<file path="src/rtl/imem_fetch_ctrl.sv">
// Instruction fetch controller: walks a fetch pointer through instruction
// memory, buffers up to two fetched {instr, pc} entries for decode, and
// handles halt, redirect and illegal-address faults.
//
// Handshake: an entry moves to decode on every cycle where instr_valid=1 and
// instr_ready=1. instr_valid does not depend on instr_ready. instr and
// instr_pc stay stable while instr_valid=1 and instr_ready=0, unless a
// redirect or reset flushes the buffer.
module imem_fetch_ctrl #(
  parameter logic [31:0] RESET_PC   = 32'h0000_0000,
  parameter int          IMEM_WORDS = 32
) (
  input  logic        clk,
  input  logic        rst,
  output logic [31:0] imem_addr,
  input  logic [31:0] imem_instr,
  input  logic        halt,
  input  logic        redirect,
  input  logic [31:0] redirect_pc,
  output logic        instr_valid,
  input  logic        instr_ready,
  output logic [31:0] instr,
  output logic [31:0] instr_pc,
  output logic        fault,
  output logic [1:0]  dbg_state
);

  typedef enum logic [1:0] {
    RUN    = 2'd0,
    HALTED = 2'd1,
    FAULT  = 2'd2
  } state_t;

  localparam logic [31:0] WORDS = 32'(IMEM_WORDS);

  state_t      state;
  logic [31:0] fpc;
  logic [1:0]  count;
  logic [31:0] e0_instr, e0_pc;
  logic [31:0] e1_instr, e1_pc;

  logic fpc_legal;
  logic rpc_legal;
  logic pop;
  logic fetch;

  // Address legality, handshake and fetch decision for this cycle.
  always_comb begin
    fpc_legal = (fpc[1:0] == 2'b00) && ((fpc >> 2) < WORDS);
    rpc_legal = (redirect_pc[1:0] == 2'b00) && ((redirect_pc >> 2) < WORDS);
    pop       = (count != 2'd0) && instr_ready;
    fetch     = (state == RUN) && !halt && !redirect && fpc_legal &&
                ((count != 2'd2) || pop);
  end

  // Outputs: memory address follows the fetch pointer; head entry or zeros.
  always_comb begin
    imem_addr   = fpc;
    instr_valid = (count != 2'd0);
    instr       = (count != 2'd0) ? e0_instr : 32'd0;
    instr_pc    = (count != 2'd0) ? e0_pc    : 32'd0;
    dbg_state   = state;
  end

  // Control FSM: fetch pointer, state and sticky fault flag.
  always_ff @(posedge clk or posedge rst) begin
    if (rst) begin
      state <= RUN;
      fpc   <= RESET_PC;
      fault <= 1'b0;
    end else if (redirect) begin
      // Redirect wins in every state and decides the next state by target.
      fpc <= redirect_pc;
      if (!rpc_legal) begin
        state <= FAULT;
        fault <= 1'b1;
      end else begin
        state <= halt ? HALTED : RUN;
        fault <= 1'b0;
      end
    end else begin
      case (state)
        RUN: begin
          if (!fpc_legal) begin
            state <= FAULT;
            fault <= 1'b1;
          end else if (halt) begin
            state <= HALTED;
          end else if (fetch) begin
            fpc <= fpc + 32'd4;
          end
        end
        HALTED: begin
          if (!halt) state <= RUN;
        end
        default: begin
          // FAULT holds until a legal redirect or reset.
          state <= FAULT;
        end
      endcase
    end
  end

  // Two-entry buffer: pop shifts entry 1 to the head, push fills the next slot.
  always_ff @(posedge clk or posedge rst) begin
    if (rst) begin
      count    <= 2'd0;
      e0_instr <= 32'd0;
      e0_pc    <= 32'd0;
      e1_instr <= 32'd0;
      e1_pc    <= 32'd0;
    end else if (redirect) begin
      count <= 2'd0;
    end else begin
      case ({pop, fetch})
        2'b10: begin
          e0_instr <= e1_instr;
          e0_pc    <= e1_pc;
          count    <= count - 2'd1;
        end
        2'b01: begin
          if (count == 2'd0) begin
            e0_instr <= imem_instr;
            e0_pc    <= fpc;
          end else begin
            e1_instr <= imem_instr;
            e1_pc    <= fpc;
          end
          count <= count + 2'd1;
        end
        2'b11: begin
          if (count == 2'd1) begin
            e0_instr <= imem_instr;
            e0_pc    <= fpc;
          end else begin
            e0_instr <= e1_instr;
            e0_pc    <= e1_pc;
            e1_instr <= imem_instr;
            e1_pc    <= fpc;
          end
        end
        default: begin
          count <= count;
        end
      endcase
    end
  end

endmodule
</file>
<file path="config.mk">
export PLATFORM = ihp-sg13g2
export DESIGN_NAME = imem_fetch_ctrl
export DESIGN_NICKNAME = d
export VERILOG_FILES = /design/src/rtl/imem_fetch_ctrl.sv
export SDC_FILE = /design/constraint.sdc
export NUM_CORES = 1
export LEC_CHECK = 0
export BUFFER_PORTS_ARGS = -buffer_cell sg13g2_buf_1
export CORE_ASPECT_RATIO = 1.75
export CORE_MARGIN = 20
export CORE_UTILIZATION = 39
export CTS_CLUSTER_SIZE = 8
export DETAILED_ROUTE_END_ITERATION = 8
export PLACE_DENSITY = 0.59
export SYNTH_ARGS = -nofsm -noshare
export SYNTH_HDL_FRONTEND = slang
export SYNTH_SLANG_ARGS = --single-unit
</file>
<file path="constraint.sdc">
create_clock -name clk -period 4.6 [get_ports clk]
set_clock_uncertainty 0.2 [all_clocks]
set_input_delay 0.69 -clock clk [delete_from_list [all_inputs] [get_ports clk]]
set_output_delay 0.69 -clock clk [all_outputs]
set_load 0.01 [all_outputs]
</file>
==> out/results.ini <==
[outcome]
outcome=complete, but fails checks
violations=max-fanout violations

[timing]
finalSetupTns_ns=0
maxSlewViolCount=0
setup_viol=0
finalCriticalPeriod_ns=2.75
finalCritPeriodShare_pct=59.9
rsz0062_at_grt=no
maxSlewHeadroom_pct=75.5
hold_viol=0
worstMarginPinSlew_ns=0.615
max_freq_mhz=363
drv_fanout=1

[routing]
drc=0
wl_per_cell_um=31.3
drtIter0Drc=158
route.antenna.remaining_nets=0
vias=4845
vias_per_cell=5.87
drtPass1Iterations=4
totalWireLength_um=25900

[floorplan]
n_tap_cell=0
die-area_um2=52700
start_util_pct=39.6
die_h_um=289
rows=65
die_w_um=182
core_um2=34900
ios=169

[hold_path]
min_path_cells=1
min_path_type=flop to flop

[power]
max-vdd-ir-drop_mv=1.50
powerDensity_nw_per_um2=219
leakagePower_nw=1270
seq_power_share_pct=55.4
p_clk_share_pct=42.0
internal-power_mw=3.04
p_sw_uw=540
p_comb_share_pct=2.6
swShare_pct=15.1

[clocking]
cts_root_buffer=buf_8
cts_buffers=49
cts_setup_buffers=0
htreeDepth=5
cts_tree=built
clock-sinks=165
ctsResizeCount=0
insertion_delay_ns=0.37
clk_pin_slew_ns=0.03
hold_buffers=0
clk_path_buf_depth=3

[critical_path]
r2r_slack_ns=2.02
startpoint_type=flop
critPathCaptureType=primary output
reg2reg_from=imem_addr[7]
crit_fanout=8
cp-startpoint=count[0]
reg2reg_to=e0_instr[10]
crit_required_ns=3.71
crit_type=flop to primary output
reg2reg_depth=8
worstSetupEndpoint=instr_pc[21]
cp.arrival_ns=1.86

[yosys]
yosysSeqAreaShare_pct=58.4
ys_warn_count=1
syn-cell-area_um2=13800
syn-num-nets=640
synth_seq_cells=165
postSynthCellCount=571
ys_types=27
synth_area_per_cell_um2=24.2

[grt]
first_global_vias=5412
grt_pass1_wl_um=39200
gr-total-overflow=0
grt_max_degree=17
grt_usage_pct=6.61
antenna_found_initial=0

[cells_and_area]
layout_commonest_cell=buf_1
seq_area_um2=8080
multi_input_area_um2=4900
syn_to_final_growth_pct=17.8
post-route-util_pct=46.7
final_cell_mix=buf_1, mux2_1, dfrbpq_1
n_fill_cell=1981
drive_above_1_share_pct=7.02
antennaDiodeCount=0
final_nets=892

[placed_design]
gp_congestion=0.608
dp_hpwl_um=20300
numPortBuffers=168

[flow_run]
drv_cap=0

cell usage after synthesis:
library cell / instances / area share, %
a21oi_1: 4 / 0.26
a221oi_1: 1 / 0.10
a22oi_1: 2 / 0.16
and2_1: 66 / 4.3
and3_1: 1 / 0.092
buf_1: 14 / 0.73
buf_16: 10 / 3.3
buf_2: 5 / 0.33
buf_4: 3 / 0.31
buf_8: 7 / 1.2
dfrbpq_1: 165 / 58
inv_1: 8 / 0.31
mux2_1: 167 / 22
nand2_1: 6 / 0.31
nand2b_1: 2 / 0.13
nand3_1: 3 / 0.20
nand4_1: 2 / 0.16
nor2_1: 6 / 0.31
nor2b_1: 61 / 4.0
nor3_1: 3 / 0.20
nor3_2: 4 / 0.47
nor4_1: 12 / 0.94
nor4_2: 4 / 0.63
o21ai_1: 8 / 0.52
or2_1: 2 / 0.13
or4_1: 2 / 0.21
xnor2_1: 3 / 0.31
how the worst min path moves through the flow:
stage | start | to
2_1_floorplan | e1_pc[25] | e1_pc[25]
3_3_place_gp | e1_pc[29] | e1_pc[29]
3_5_place_dp | e1_pc[29] | e1_pc[29]
4_1_cts | e1_pc[23] | e1_pc[23]
5_1_grt | e1_pc[29] | e1_pc[29]
6_report | e1_pc[14] | e1_pc[14]
final cells by class:
type                       instances  share of cell area [%]
multi-input combinational        359                    30.0
inverter                           8                   0.267
clock buffer                      49                    9.23
clock inverter                     5                   0.167
timing repair buffer             240                    10.7
sequential                       165                    49.6
state kept, by name, summed over array words and instances (netlist names):
signal,count
imem_addr,32
e0_pc,32
e1_pc,32
fault,1
count,2
e1_instr,32
e0_instr,32
dbg_state,2
worst max-delay path, cell delays in order, from the launching register on:
cell and delay (ns):
dfrbpq_1 0.24, or2_1 0.20, buf_1 0.16, buf_1 0.15, buf_1 0.17, buf_1 0.19
buf_1 0.17, and2_1 0.12, buf_1 0.10
metal layers:
metal / vias up / track usage, % / routed length, um
Metal4: 0 / 0 / 88
Metal1: 2609 / - / -
Metal3: 34 / 10.4 / 11500
Metal2: 2202 / 16.7 / 14200
Metal5: - / 0 / 0
power by group through the flow:
stage	clock network, mW	registers (mW)	logic, mW
floorplan	0	2.01	0.0403
global route	1.58	1.98	0.104
finish	1.50	1.98	0.0944
global placement	0	2.00	0.0937
detailed placement	0	2.00	0.0948
CTS	1.52	1.98	0.0957
metrics by stage:
stage	power (mW)	hold WS [ns]	worst slack, ns	std cells	cell area (um^2)
after global routing	3.67	0.0771	1.60	826	16300
final	3.58	0.0695	1.85	826	16300
after floorplan	2.05	0.0534	0.696	571	13800
after detailed placement	2.09	0.0653	1.53	772	14800
after CTS	3.60	0.0730	1.76	826	16300
after global placement	2.09	0.0630	1.61	772	14800
logic make-up (layout without fill, tap and decap cells):
| group | after synthesis | count (layout) | synth area share [%] |
|---|---|---|---|
| buffers and inverters | 47 | 302 | 6.17 |
| AOI/OAI and AO/OA | 15 | 15 | 1.05 |
| DFF | 165 | 165 | 58.4 |
| muxes | 167 | 167 | 21.9 |
| and+or+nand+nor | 174 | 174 | 12.1 |
| xor gates and xnor gates | 3 | 3 | 0.315 |
Note: power is estimated with default switching activity, not from simulation.
